File: src/rtl/wb_si_pkg.sv
// Shared types and response status codes for the Wishbone single-transfer initiator.
package wb_si_pkg;

    typedef enum logic [1:0] {
        ST_IDLE = 2'd0,
        ST_BUS  = 2'd1,
        ST_RESP = 2'd2
    } state_e;

    localparam logic [1:0] RSP_OK      = 2'd0;
    localparam logic [1:0] RSP_BUSERR  = 2'd1;
    localparam logic [1:0] RSP_TIMEOUT = 2'd2;

endpackage

File: src/rtl/wb_si_timeout_cnt.sv
// Bus-cycle watchdog: counts stalled strobe cycles and flags the cycle in which
// the count reaches LIMIT.
module wb_si_timeout_cnt #(
    parameter int LIMIT = 16
) (
    input  logic clk,
    input  logic rst_n,
    input  logic clr_i,
    input  logic en_i,
    output logic expired_o
);

    localparam int CW = $clog2(LIMIT + 1);

    logic [CW-1:0] cnt_q;
    logic [CW-1:0] cnt_d;

    always_comb begin
        cnt_d = cnt_q;
        if (clr_i) begin
            cnt_d = '0;
        end else if (en_i) begin
            cnt_d = cnt_q + CW'(1);
        end
    end

    // Flag in the stalled cycle whose increment would bring the count to LIMIT,
    // so the strobe is high for exactly LIMIT cycles.
    assign expired_o = en_i && (cnt_q == CW'(LIMIT - 1));

    always_ff @(posedge clk or negedge rst_n) begin
        if (!rst_n) begin
            cnt_q <= '0;
        end else begin
            cnt_q <= cnt_d;
        end
    end

endmodule

File: src/rtl/wb_si_master.sv
// Wishbone classic single-transfer initiator driven by a valid/ready command port.
// Optional bus watchdog enabled by defining WB_SI_MASTER_TIMEOUT_EN.
//
// state   | meaning
// IDLE    | ready for a command; fields captured on cmd_valid_i
// BUS     | cyc/stb asserted with registered fields, waiting for ack/err
// RESP    | response held on rsp_* until rsp_ready_i
module wb_si_master
    import wb_si_pkg::*;
#(
    parameter int ADDR_WIDTH     = 12,
    parameter int DATA_WIDTH     = 14,
    parameter int SEL_WIDTH      = (DATA_WIDTH + 7) / 8,
    parameter int TIMEOUT_CYCLES = 16
) (
    input  logic                  wb_clk_i,
    input  logic                  wb_rst_n_i,

    input  logic                  cmd_valid_i,
    output logic                  cmd_ready_o,
    input  logic                  cmd_we_i,
    input  logic [ADDR_WIDTH-1:0] cmd_adr_i,
    input  logic [DATA_WIDTH-1:0] cmd_dat_i,
    input  logic [SEL_WIDTH-1:0]  cmd_sel_i,

    output logic                  rsp_valid_o,
    input  logic                  rsp_ready_i,
    output logic [DATA_WIDTH-1:0] rsp_dat_o,
    output logic [1:0]            rsp_err_o,

    output logic                  wb_cyc_o,
    output logic                  wb_stb_o,
    output logic                  wb_we_o,
    output logic [ADDR_WIDTH-1:0] wb_adr_o,
    output logic [DATA_WIDTH-1:0] wb_dat_o,
    output logic [SEL_WIDTH-1:0]  wb_sel_o,
    input  logic [DATA_WIDTH-1:0] wb_dat_i,
    input  logic                  wb_ack_i,
    input  logic                  wb_err_i
);

    state_e state_q, state_d;

    logic                  we_q, we_d;
    logic [ADDR_WIDTH-1:0] adr_q, adr_d;
    logic [DATA_WIDTH-1:0] dat_q, dat_d;
    logic [SEL_WIDTH-1:0]  sel_q, sel_d;
    logic [DATA_WIDTH-1:0] rsp_dat_q, rsp_dat_d;
    logic [1:0]            rsp_err_q, rsp_err_d;

    logic timeout_hit;

`ifdef WB_SI_MASTER_TIMEOUT_EN
    logic to_clr;
    logic to_en;

    assign to_clr = (state_q != ST_BUS);
    assign to_en  = (state_q == ST_BUS) && !wb_ack_i && !wb_err_i;

    wb_si_timeout_cnt #(
        .LIMIT (TIMEOUT_CYCLES)
    ) u_timeout_cnt (
        .clk       (wb_clk_i),
        .rst_n     (wb_rst_n_i),
        .clr_i     (to_clr),
        .en_i      (to_en),
        .expired_o (timeout_hit)
    );
`else
    logic unused_timeout_cycles;

    assign unused_timeout_cycles = ^TIMEOUT_CYCLES;
    assign timeout_hit           = 1'b0;
`endif

    always_ff @(posedge wb_clk_i or negedge wb_rst_n_i) begin
        if (!wb_rst_n_i) begin
            state_q <= ST_IDLE;
        end else begin
            state_q <= state_d;
        end
    end

    always_comb begin
        state_d = state_q;
        case (state_q)
            ST_IDLE: if (cmd_valid_i)                         state_d = ST_BUS;
            ST_BUS:  if (wb_ack_i || wb_err_i || timeout_hit) state_d = ST_RESP;
            ST_RESP: if (rsp_ready_i)                         state_d = ST_IDLE;
            default:                                          state_d = ST_IDLE;
        endcase
    end

    always_comb begin
        cmd_ready_o = (state_q == ST_IDLE);
        wb_cyc_o    = (state_q == ST_BUS);
        wb_stb_o    = (state_q == ST_BUS);
        rsp_valid_o = (state_q == ST_RESP);
        wb_we_o     = we_q;
        wb_adr_o    = adr_q;
        wb_dat_o    = dat_q;
        wb_sel_o    = sel_q;
        rsp_dat_o   = rsp_dat_q;
        rsp_err_o   = rsp_err_q;
    end

    // Command capture and response capture; err has priority over ack, and
    // ack has priority over the watchdog.
    always_comb begin
        we_d      = we_q;
        adr_d     = adr_q;
        dat_d     = dat_q;
        sel_d     = sel_q;
        rsp_dat_d = rsp_dat_q;
        rsp_err_d = rsp_err_q;
        if ((state_q == ST_IDLE) && cmd_valid_i) begin
            we_d  = cmd_we_i;
            adr_d = cmd_adr_i;
            dat_d = cmd_dat_i;
            sel_d = cmd_sel_i;
        end
        if (state_q == ST_BUS) begin
            if (wb_err_i) begin
                rsp_dat_d = '0;
                rsp_err_d = RSP_BUSERR;
            end else if (wb_ack_i) begin
                rsp_dat_d = we_q ? '0 : wb_dat_i;
                rsp_err_d = RSP_OK;
            end else if (timeout_hit) begin
                rsp_dat_d = '0;
                rsp_err_d = RSP_TIMEOUT;
            end
        end
    end

    always_ff @(posedge wb_clk_i or negedge wb_rst_n_i) begin
        if (!wb_rst_n_i) begin
            we_q      <= 1'b0;
            adr_q     <= '0;
            dat_q     <= '0;
            sel_q     <= '0;
            rsp_dat_q <= '0;
            rsp_err_q <= RSP_OK;
        end else begin
            we_q      <= we_d;
            adr_q     <= adr_d;
            dat_q     <= dat_d;
            sel_q     <= sel_d;
            rsp_dat_q <= rsp_dat_d;
            rsp_err_q <= rsp_err_d;
        end
    end

endmodule

File: config.mk
export PLATFORM = asap7
export DESIGN_NAME = wb_si_master
export DESIGN_NICKNAME = d
export VERILOG_FILES = /design/src/rtl/wb_si_pkg.sv /design/src/rtl/wb_si_timeout_cnt.sv /design/src/rtl/wb_si_master.sv
export SDC_FILE = /design/constraint.sdc
export NUM_CORES = 1
export LEC_CHECK = 0
export BUFFER_PORTS_ARGS = -buffer_cell BUFx2_ASAP7_75t_R
export CAP_MARGIN = 20
export CORE_AREA = 1 1 9.4 9.6
export CORNER = TC
export DETAILED_ROUTE_END_ITERATION = 7
export DIE_AREA = 0 0 10.4 10.6
export PLACE_DENSITY_LB_ADDON = 0.08
export SLEW_MARGIN = 20
export SYNTH_ARGS = -nofsm -noshare
export SYNTH_HDL_FRONTEND = slang
export SYNTH_SLANG_ARGS = --single-unit
export TNS_END_PERCENT = 20
File: constraint.sdc
# times in ps, capacitances in fF
create_clock -name wb_clk_i -period 280 [get_ports wb_clk_i]
set_clock_uncertainty 20 [all_clocks]
set_input_delay 56 -clock wb_clk_i [delete_from_list [all_inputs] [get_ports wb_clk_i]]
set_output_delay 56 -clock wb_clk_i [all_outputs]
set_load 1 [all_outputs]
==> load_flow_metrics.sql, run 1 <==
INSERT INTO impl_metrics (metric_group, metric, value, unit) VALUES
('synth', 'yosys_warnings', '1', ''),
('synth', 'synth_comb_area_leader', 'compound AO/OA/AOI/OAI gates', ''),
('synth', 'yosys.cell_types.count', '23', ''),
('synth', 'synth.area.top_cells', 'DFFASRHQNx1 (50%), AO31x2 (9.4%), NOR2x1 (7.5%)', ''),
('synth', 'seq_area_frac_synth', '0.501', ''),
('grt', 'grtUsagem2', '0.169', ''),
('sta', 'maxClockFrequency', '3.57', 'GHz'),
('pwr', 'maximum_resistive_drop_on_vdd', '4.81', 'mV'),
('floorplanning', 'floorplan.rows', '31', ''),
('grt', 'grt_pass1_vias', '2570', ''),
('drt', 'vias_per_cell', '5.41', ''),
('drt', 'wl_per_cell', '1.50', 'µm'),
('layout', 'area_growth_syn_to_layout', '38.5', '%'),
('critical_path', 'worst_ep_arrival_time', '204', 'ps'),
('critical_path', 'critical_path_required', '204', 'ps'),
('placed_design', 'finalWeightedCongestion', '0.520', ''),
('layout', 'layout.cell_area.non_filler', '48.2', 'µm²'),
('status', 'outcome', 'finished, final reports clean', ''),
('grt', 'grt_pass1_wl', '1170', 'µm'),
('synth', 'synthDominantCellAreaShare', '0.501', ''),
('sta', 'max_slew.worst_pin.slew', '93.3', 'ps'),
('floorplanning', 'die-height', '10.6', 'µm'),
('job', 'timing.max_cap.violations', '0', ''),
('placed_design', 'dp.cells', '421', ''),
('placed_design', 'port-buffer-count', '96', ''),
('critical_path', 'critical_path_maximum_fanout', '4', ''),
('layout', 'number_of_diodes', '0', ''),
('floorplanning', 'core-area', '70.1', 'µm²'),
('critical_path', 'setup.worst_path.start_class', 'flip-flop', ''),
('pwr', 'power', '1.08', 'mW'),
('floorplanning', 'floorplan.initialDensity', '0.497', ''),
('synth', 'netlist_top_cells_count', 'INVx1 (48), DFFASRHQNx1 (46), NOR2x1 (30)', ''),
('placed_design', 'post_dp_cell_area', '44.3', 'µm²'),
('drt', 'post-route-drc-count', '0', ''),
('synth', 'synth_simple_gate_area_frac', '0.140', ''),
('critical_path', 'worstSetupEndpointType', 'output port', ''),
('drt', 'drt_iter0_drc', '30', ''),
('pwr', 'leakage', '31.2', 'nW'),
('synth', 'postSynthRegisterBits', '46', ''),
('floorplanning', 'die-area', '110', 'µm²'),
('synth', 'synth_adder_area_share', '0', ''),
('sta', 'worst_case_headroom_to_the_max_slew_limit', '0.708', ''),
('hold_path', 'hold_path_class', 'input pin to flip-flop', ''),
('synth', 'top_reg_cell_synth', 'DFFASRHQNx1', ''),
('pwr', 'switching_share', '0.351', ''),
('grt', 'groute.layer.m4.usage', '0.0334', ''),
('sta', 'timing_hold_violations_final', '0', ''),
('drt', 'routed_via_count', '2525', ''),
('clock_tree', 'cts_root_buf', 'BUFx2', ''),
('layout', 'post_layout_nonfiller_instances', '467', ''),
('clock_tree', 'htreeDepth', '2', ''),
('clock_tree', 'clock_path_buffers', '2', ''),
('synth', 'asyncSetResetFlopFracSynth', '1.00', ''),
('pwr', 'seq_power_share', '0.362', ''),
('clock_tree', 'cts-buffers-inserted', '5', ''),
('grt', 'maximum_number_of_pins_on_one_net_before_global_route_repair', '27', ''),
('pwr', 'switchingPower', '0.379', 'mW'),
('pwr', 'power_per_cell_area', '22400', 'mW/mm²'),
('pwr', 'cellInternalPower', '0.702', 'mW'),
('clock_tree', 'cts_tree', 'built', ''),
('pwr', 'p_clk_frac', '0.099', ''),
('drt', 'drt.antenna.violating_nets', '0', ''),
('floorplanning', 'die_width', '10.4', 'µm'),
('sta', 'final-setup-viol-count', '0', ''),
('synth', 'average_size_of_a_mapped_cell', '0.154', 'µm²'),
('sta', 'finalCriticalPeriod', '280', 'ps'),
('sta', 'rsz0062_at_grt', 'true', ''),
('grt', 'grt_remaining_overflow', '0', ''),
('floorplanning', 'io-pin-count', '98', ''),
('clock_tree', 'clk_pin_slew_worst_setup_hold_paths', '42', 'ps'),
('layout', 'layout-drive-gt1-share', '0.514', '');
==> routing by layer <==
metal  share of wire  wire length [µm]
M2              0.38               264
M3              0.47               331
M4             0.080                56
M5             0.070                49
M6                 0                 0
M7                 0                 0
==> critical path, cell delays in order (launching register included) <==
cell and delay [ps]:
DFFASRHQNx1 82, BUFx3 30, AND2x4 20, BUFx6f 16
==> power groups by stage <==
stage                     combinational (mW)  sequential, mW  clock, mW
after floorplan                        0.424           0.392          0
after global placement                 0.541           0.402          0
after detailed placement               0.545           0.403          0
after CTS                              0.581           0.392      0.109
after global routing                   0.614           0.397      0.114
final                                  0.582           0.391      0.107
==> registers in the layout, summed over array words and instances (netlist names) <==
signal,cells
rsp_dat_o,14
rsp_err_o,1
state_q,2
wb_adr_o,12
wb_dat_o,14
wb_sel_o,2
wb_we_o,1
==> cell families after synthesis <==
group,Yosys count
simple gates,52
other cells,2
flops,46
buf+inv,66
compound gates,60
==> what timing repair did <==
action / in CTS / in global routing
hold endpoints to repair: 50 / 0
hold buffers: 33 / 0
endpoints found under the setup margin: 4 / 2
gates resized for setup: 5 / 3
pin swaps: 0 / 0
setup buffers: 4 / 1
==> final timing paths <==
| path | start | to | slack (ps) | depth (start not counted) |
|---|---|---|---|---|
| max in group asynchronous | wb_rst_n_i | wb_dat_o[12] | 147 | 4 |
| worst min register to register | rsp_err_o[0] | rsp_err_o[0] | 53 | 2 |
| worst max-delay path | state_q[1] | cmd_ready_o | 0.3 | 3 |
| worst max register to register | state_q[1] | wb_adr_o[9] | 12 | 6 |
| worst min-delay path | wb_err_i | rsp_err_o[0] | 4 | 2 |
| min in group asynchronous | wb_rst_n_i | rsp_dat_o[2] | 13 | 3 |
==> final cells by class <==
type	count	area, µm²
Clock inverter	1	0.102
Tie cell	47	2.06
Tap cell	62	1.81
Clock buffer	7	0.714
Multi-Input combinational cell	112	12.9
Inverter	49	2.20
Timing Repair Buffer	143	11.0
Sequential cell	46	17.4
Fill cell	383	21.8
==> cell usage in the layout (no fill, tap or decap), drive strengths merged <==
master / n
BUF: 150
INV: 50
DFFASRHQN: 46
TIEHI: 46
NOR2: 30
AO21: 29
OA21: 15
AND3: 15
AO31: 14
AND2: 3
OR2: 1
NAND3: 1
OR3: 1
AO32: 1
NAND2: 1
AO22: 1
TIELO: 1
==> metrics by stage <==
stage | util | setup slack (ps) | setup TNS (ps)
5_1_grt | 0.688 | -5.56 | -10.5
3_3_place_gp | 0.632 | 35.7 | 0
3_5_place_dp | 0.632 | 34.4 | 0
6_report | 0.688 | 0.263 | 0
4_1_cts | 0.686 | -7.39 | -12.9
2_1_floorplan | - | 43.7 | 0
No activity file was read; power rests on OpenSTA's default activity.
==> inputs of run 2 (changes only) <==
Settings changed: HOLD_SLACK_MARGIN set to 5.0, PLACE_DENSITY set to 0.8, PLACE_DENSITY_LB_ADDON 0.08 to not set.
==> run 2 against run 1 <==
  * Critical path depth stayed put
  * Fmax is 1.0% higher
  * Design area shrank 1.0%
  * Clock power about the same
  * Worst setup slack gained 2.8 ps
  * Routed wire length is 0.29% higher
  * Hold slack improved by 4.8 ps
  * Core utilization decreased by 0.69 points
  * Cell count decreased by 0.86%
  * Register-to-register slack lost 8 ps
==> load_flow_metrics.sql, run 2 (synthesis gave the netlist of run 1 again) <==
INSERT INTO impl_metrics (metric_group, metric, value, unit) VALUES
('floorplanning', 'floorplan.initialDensity', '0.497', ''),
('drt', 'wl_per_cell', '1.52', 'µm'),
('sta', 'worst_case_headroom_to_the_max_slew_limit', '0.324', ''),
('grt', 'grt_pass1_vias', '2553', ''),
('critical_path', 'worstSetupEndpointType', 'output port', ''),
('layout', 'mostFrequentLayoutCells', 'BUFx2 (132), INVx1 (47), DFFASRHQNx1 (46), TIEHIx1 (46), NOR2x1 (30)', ''),
('drt', 'detailedRoute.firstPassIterationCount', '2', ''),
('critical_path', 'worstSetupPathType', 'flip-flop to output port', ''),
('job', 'timing.max_cap.violations', '0', ''),
('layout', 'post-route-util', '0.681', ''),
('layout', 'multiInputGateArea', '12.8', 'µm²'),
('placed_design', 'port-buffer-count', '96', ''),
('sta', 'max_slew.worst_pin.slew', '216', 'ps'),
('floorplanning', 'floorplan.rows', '31', ''),
('clock_tree', 'cts_tree', 'built', ''),
('placed_design', 'finalWeightedCongestion', '0.530', ''),
('hold_path', 'hold_path_class', 'input pin to async pin', ''),
('layout', 'layout-drive-gt1-share', '0.509', ''),
('sta', 'slew_viol_final', '0', ''),
('critical_path', 'critical_path.top_delay_family', 'flip-flops', ''),
('layout', 'layout.cell_area.non_filler', '47.7', 'µm²'),
('drt', 'vias_per_cell', '5.54', ''),
('clock_tree', 'cts_root_buf', 'BUFx2', ''),
('clock_tree', 'htreeDepth', '2', ''),
('drt', 'drt.antenna.violating_nets', '0', ''),
('placed_design', 'post_dp_cell_area', '44.0', 'µm²'),
('sta', 'rsz0062_at_grt', 'true', ''),
('critical_path', 'setup.worst_path.start_class', 'flip-flop', ''),
('clock_tree', 'clock_sinks', '46', ''),
('critical_path', 'timing.critical_path.cells', 'BUFx6f > AND2x4 > BUFx3', ''),
('sta', 'finalCriticalPeriod', '277', 'ps'),
('floorplanning', 'core-area', '70.1', 'µm²'),
('clock_tree', 'cts-buffers-inserted', '5', ''),
('placed_design', 'dp_hpwl', '520', 'µm'),
('clock_tree', 'clk_latency', '53', 'ps'),
('critical_path', 'crit_buf_inv', '2', ''),
('pwr', 'leakage', '30.5', 'nW'),
('layout', 'area_growth_syn_to_layout', '37.2', '%'),
('layout', 'seqCellArea', '17.4', 'µm²'),
('pwr', 'power', '1.08', 'mW'),
('floorplanning', 'die-height', '10.6', 'µm'),
('floorplanning', 'io-pin-count', '98', ''),
('layout', 'layout.cells.most_common', 'BUFx2', ''),
('sta', 'maxClockFrequency', '3.61', 'GHz'),
('clock_tree', 'clock_path_buffers', '2', ''),
('drt', 'finalWirelength', '703', 'µm'),
('grt', 'maximum_number_of_pins_on_one_net_before_global_route_repair', '47', ''),
('status', 'outcome', 'finished, final reports clean', ''),
('sta', 'final_min_period_over_clock_period', '0.989', ''),
('layout', 'fin_nets', '449', ''),
('grt', 'grt_remaining_overflow', '0', ''),
('critical_path', 'critical_path_required', '204', 'ps'),
('pwr', 'power_per_cell_area', '22600', 'mW/mm²'),
('drt', 'routed_via_count', '2563', ''),
('layout', 'number_of_diodes', '0', ''),
('critical_path', 'slowest_stage', 'DFFASRHQNx1', ''),
('pwr', 'maximum_resistive_drop_on_vdd', '5.18', 'mV'),
('drt', 'drt_iter0_drc', '58', ''),
('critical_path', 'critical_path_maximum_fanout', '4', ''),
('grt', 'grt_pass1_wl', '1180', 'µm'),
('critical_path', 'cp_slowest_stage_delay', '82', 'ps'),
('sta', 'timing_hold_violations_final', '0', ''),
('grt', 'global_route.usage.total', '0.0810', ''),
('floorplanning', 'die-area', '110', 'µm²'),
('clock_tree', 'clk_pin_slew_worst_setup_hold_paths', '38', 'ps'),
('drt', 'post-route-drc-count', '0', ''),
('sta', 'final-setup-viol-count', '0', ''),
('layout', 'layout.filler_cells', '372', ''),
('critical_path', 'worst_ep_arrival_time', '201', 'ps'),
('floorplanning', 'die_width', '10.4', 'µm');
-- run 2: cell types whose count changed in the layout (fill, tap and decap cells not counted), sizes merged --
cell,change
BUF,-3
INV,-1
-- run 2: power by group --
part	total, mW	internal [mW]	switching [mW]	leakage (nW)
Clock	0.106	0.0486	0.0576	0.955
Combinational	0.577	0.319	0.258	21.6
Sequential	0.394	0.333	0.0607	7.98
-- run 2: final timing paths --
path / endpoint / cells past startpoint / start / slack [ps]
setup / recovery: wb_cyc_o / 3 / state_q[1] / 3
hold / removal: wb_dat_o[5] / 1 / wb_rst_n_i / 8
setup reg to reg: rsp_dat_o[5] / 4 / state_q[1] / 4
hold reg to reg: rsp_err_o[0] / 2 / rsp_err_o[0] / 47
max in group asynchronous: wb_adr_o[8] / 1 / wb_rst_n_i / 177
min in group wb_clk_i: rsp_dat_o[8] / 3 / wb_dat_i[8] / 9
-- run 2: stage by stage --
stage	instances	hold WS, ps	TNS (ps)	setup slack, ps
after floorplan	271	14.8	0	43.7
after global placement	418	49.3	0	16.0
after detailed placement	418	48.9	0	13.2
after CTS	461	7.74	-5.86	-5.86
after global routing	463	5.20	-16.2	-5.61
final	463	8.34	0	3.04
-- run 2: cell type report --
class,count,share of cell area
Inverter,49,0.0461
Tie cell,47,0.0431
Tap cell,62,0.0379
Sequential cell,46,0.365
Clock buffer,8,0.0171
Multi-Input combinational cell,112,0.268
Timing Repair Buffer,139,0.222
-- run 2: what timing repair did --
item,4_1_cts,5_1_grt
resized for setup,3,1
setup buffers,4,1
pin swaps,1,0
setup endpoints to repair,4,3
hold buffers,31,1
hold endpoints to repair,31,1
-- run 2: metal layers --
| metal | global-route usage | wire length (µm) | up-vias |
|---|---|---|---|
| M7 | 0 | 0 | - |
| M6 | 0 | 0 | 0 |
| M5 | 0.0277 | 39 | 0 |
| M4 | 0.0348 | 80 | 49 |
| M3 | 0.159 | 331 | 202 |
| M2 | 0.176 | 251 | 1309 |
| M1 | - | - | 1003 |
==> inputs of run 3 (changes only) <==
Settings changed: ABC_AREA set to 1, CORE_AREA 1 1 9.4 9.6 to 1 1 10 10.2, DIE_AREA 0 0 10.4 10.6 to 0 0 11 11.2, PLACE_DENSITY 0.8 to 0.73.
==> run 3 against run 2 <==
  * Critical path depth is 1 higher
  * Power is 7.2% lower
  * Via count is 9.4% higher
  * Die area is 12% higher
  * Design area is 9.2% higher
  * Critical endpoint is now rsp_valid_o
  * Global-route usage is 0.21 points lower
  * Hold slack worse by 3.6 ps
  * First-iteration DRC count is 48% lower
  * Fmax is 0.59% higher
  * Largest power group unchanged
  * Sequential cell count stayed put
  * Routed wire length is 8.3% higher
==> load_flow_metrics.sql, run 3 <==
INSERT INTO impl_metrics (metric_group, metric, value, unit) VALUES
('floorplanning', 'die_width', '11', 'µm'),
('clock_tree', 'clk_latency', '55', 'ps'),
('placed_design', 'dp_hpwl', '544', 'µm'),
('pwr', 'switchingPower', '0.419', 'mW'),
('layout', 'multiInputGateArea', '12.9', 'µm²'),
('synth', 'seq_area_frac_synth', '0.491', ''),
('pwr', 'switching_share', '0.419', ''),
('layout', 'mostFrequentLayoutCells', 'BUFx2 (164), OAI21x1 (89), INVx1 (74), DFFASRHQNx1 (46), TIEHIx1 (46)', ''),
('job', 'timing.max_cap.violations', '0', ''),
('critical_path', 'crit_buf_inv', '3', ''),
('sta', 'rsz0062_at_grt', 'true', ''),
('sta', 'slew_viol_final', '0', ''),
('drt', 'wl_per_cell', '1.42', 'µm'),
('pwr', 'p_clk_frac', '0.113', ''),
('synth', 'syn-cell-area', '35.5', 'µm²'),
('pwr', 'power_per_cell_area', '19200', 'mW/mm²'),
('layout', 'fin_nets', '518', ''),
('drt', 'post-route-drc-count', '0', ''),
('synth', 'top_reg_cell_synth', 'DFFASRHQNx1', ''),
('synth', 'yosysMostFrequentCell', 'OAI21x1', ''),
('critical_path', 'path_depth_of_the_worst_reg2reg_path', '6', ''),
('pwr', 'maximum_resistive_drop_on_vdd', '5.95', 'mV'),
('sta', 'final_min_period_over_clock_period', '0.983', ''),
('clock_tree', 'clock_sinks', '46', ''),
('sta', 'final.setup.worst_slack', '4.66', 'ps'),
('critical_path', 'critical_path.top_delay_family', 'flip-flops', ''),
('clock_tree', 'clk_pin_slew_worst_setup_hold_paths', '44', 'ps'),
('clock_tree', 'cts_tree', 'built', ''),
('sta', 'worst_case_headroom_to_the_max_slew_limit', '0.662', ''),
('drt', 'drt_iter0_drc', '30', ''),
('critical_path', 'timing.critical_path.cells', 'BUFx3 > INVx2 > NOR2x2 > BUFx3', ''),
('synth', 'yosys.area.top_type', 'DFFASRHQNx1', ''),
('pwr', 'comb_power_share', '0.550', ''),
('placed_design', 'placement.setup.worst_slack', '34.5', 'ps'),
('drt', 'finalWirelength', '761', 'µm'),
('floorplanning', 'die-height', '11.2', 'µm'),
('clock_tree', 'cts_root_buf', 'BUFx2', ''),
('synth', 'synth_cells', '255', ''),
('pwr', 'cellInternalPower', '0.581', 'mW'),
('critical_path', 'worst-r2r-setup-slack', '24', 'ps'),
('synth', 'yosys_warnings', '1', ''),
('grt', 'grt_remaining_overflow', '0', ''),
('layout', 'seqCellArea', '17.4', 'µm²'),
('grt', 'global_route.usage.total', '0.0789', ''),
('sta', 'max_slew.worst_pin.slew', '108', 'ps'),
('floorplanning', 'floorplan.initialDensity', '0.445', ''),
('synth', 'yosys.cell_types.count', '16', ''),
('critical_path', 'critical_path_maximum_fanout', '3', ''),
('placed_design', 'finalWeightedCongestion', '0.518', ''),
('drt', 'routed_via_count', '2804', ''),
('sta', 'timing_hold_violations_final', '0', ''),
('synth', 'postSynthRegisterBits', '46', ''),
('grt', 'maximum_number_of_pins_on_one_net_before_global_route_repair', '30', ''),
('clock_tree', 'htreeDepth', '2', ''),
('placed_design', 'dp.cells', '455', ''),
('critical_path', 'worst_ep_arrival_time', '199', 'ps'),
('layout', 'layout-drive-gt1-share', '0.419', ''),
('synth', 'synth.area.top_cells', 'DFFASRHQNx1 (49%), OAI21x1 (29%), INVx1 (9.2%)', ''),
('critical_path', 'worst_r2r_endpoint', 'rsp_dat_o[9]', ''),
('critical_path', 'slowest_stage', 'DFFASRHQNx1', ''),
('synth', 'average_size_of_a_mapped_cell', '0.139', 'µm²'),
('critical_path', 'critical_path_required', '204', 'ps'),
('clock_tree', 'clock_path_buffers', '2', ''),
('critical_path', 'worstSetupEndpointType', 'output port', ''),
('critical_path', 'worstSetupPathType', 'flip-flop to output port', ''),
('sta', 'maxClockFrequency', '3.63', 'GHz'),
('status', 'outcome', 'finished, final reports clean', ''),
('synth', 'synthDominantCellAreaShare', '0.491', ''),
('critical_path', 'reg2reg_from', 'state_q[1]', ''),
('grt', 'grt_pass1_vias', '2913', ''),
('critical_path', 'timing.critical_path.mode_cell', 'BUFx3', ''),
('placed_design', 'port-buffer-count', '96', ''),
('sta', 'final-setup-viol-count', '0', ''),
('drt', 'detailedRoute.firstPassIterationCount', '3', ''),
('floorplanning', 'core-area', '79.9', 'µm²'),
('synth', 'asyncSetResetFlopFracSynth', '1.00', ''),
('floorplanning', 'floorplan.rows', '33', ''),
('drt', 'drt.antenna.violating_nets', '0', ''),
('floorplanning', 'io-pin-count', '98', ''),
('synth', 'netlist_top_cells_count', 'OAI21x1 (89), INVx1 (75), DFFASRHQNx1 (46)', ''),
('critical_path', 'cp_slowest_stage_delay', '70', 'ps'),
('pwr', 'leakage', '34.7', 'nW'),
('floorplanning', 'die-area', '123', 'µm²'),
('layout', 'layout.filler_cells', '436', ''),
('sta', 'finalCriticalPeriod', '275', 'ps'),
('drt', 'vias_per_cell', '5.23', ''),
('layout', 'number_of_diodes', '0', ''),
('grt', 'grt_pass1_wl', '1270', 'µm'),
('hold_path', 'hold_path_class', 'input pin to async pin', ''),
('layout', 'post_layout_nonfiller_instances', '536', ''),
('pwr', 'seq_power_share', '0.337', ''),
('layout', 'layout.cells.most_common', 'BUFx2', ''),
('critical_path', 'setup.worst_path.start_class', 'flip-flop', ''),
('layout', 'area_growth_syn_to_layout', '46.8', '%'),
('clock_tree', 'cts-buffers-inserted', '5', '');
[run 3: metal layers]
| layer | GRT usage | up-vias | routed length [µm] |
|---|---|---|---|
| M4 | 0.0299 | 60 | 70 |
| M7 | 0 | - | 0 |
| M5 | 0.0367 | 0 | 56 |
| M1 | - | 1139 | - |
| M2 | 0.158 | 1447 | 256 |
| M6 | 0 | 0 | 0 |
| M3 | 0.163 | 158 | 378 |
[run 3: stage by stage]
step	setup TNS [ps]	hold WS, ps	power (mW)	util	cell area [µm²]
floorplan	0	14.8	0.722	-	37.5
global placement	0	45.2	0.851	0.572	45.7
detailed placement	0	45.4	0.858	0.572	45.7
CTS	-11.1	5.20	0.985	0.642	51.2
global route	-3.97	5.29	1.05	0.653	52.1
finish	0	4.72	1.00	0.653	52.1
[run 3: power groups by stage]
stage | sequential [mW] | clock (mW) | combinational [mW]
final | 0.337 | 0.113 | 0.550
after CTS | 0.339 | 0.114 | 0.533
after global routing | 0.342 | 0.119 | 0.586
after detailed placement | 0.348 | 0 | 0.510
after global placement | 0.346 | 0 | 0.505
after floorplan | 0.347 | 0 | 0.374
[run 3: cell families (layout without fill, tap and decap cells)]
group / Yosys count / in the layout / share of synthesized area
other: 2 / 47 / 0.00246
and+or+nand+nor: 24 / 24 / 0.0690
AOI/OAI and AO/OA: 89 / 89 / 0.292
DFF: 46 / 46 / 0.491
buffers and inverters: 94 / 264 / 0.145
[run 3: what timing repair did]
item | 4_1_cts | 5_1_grt
hold buffers | 62 | 4
resized for setup | 1 | 4
endpoints found under the setup margin | 3 | 4
pin swaps | 0 | 1
endpoints found under the hold margin | 66 | 4
setup buffers | 2 | 5
[run 3: worst min-delay path, stage by stage]
cell    delay (ps)
BUFx2           13
BUFx2           20
BUFx6f          29
[run 3: area by class of cell]
cell class | instances | area share
Clock buffer | 7 | 0.0148
Clock inverter | 1 | 0.00140
Inverter | 79 | 0.0677
Multi-Input combinational cell | 113 | 0.247
Sequential cell | 46 | 0.334
Tap cell | 66 | 0.0369
Tie cell | 47 | 0.0394
Timing Repair Buffer | 177 | 0.258
[run 3: worst max path at each step]
stage | startpoint | end | cells past startpoint
after floorplan | state_q[1] | wb_dat_o[1] | 5
after global placement | state_q[0] | wb_dat_o[13] | 4
after detailed placement | state_q[0] | wb_adr_o[6] | 4
after CTS | state_q[0] | rsp_valid_o | 3
after global routing | state_q[0] | rsp_valid_o | 4
final | state_q[0] | rsp_valid_o | 4
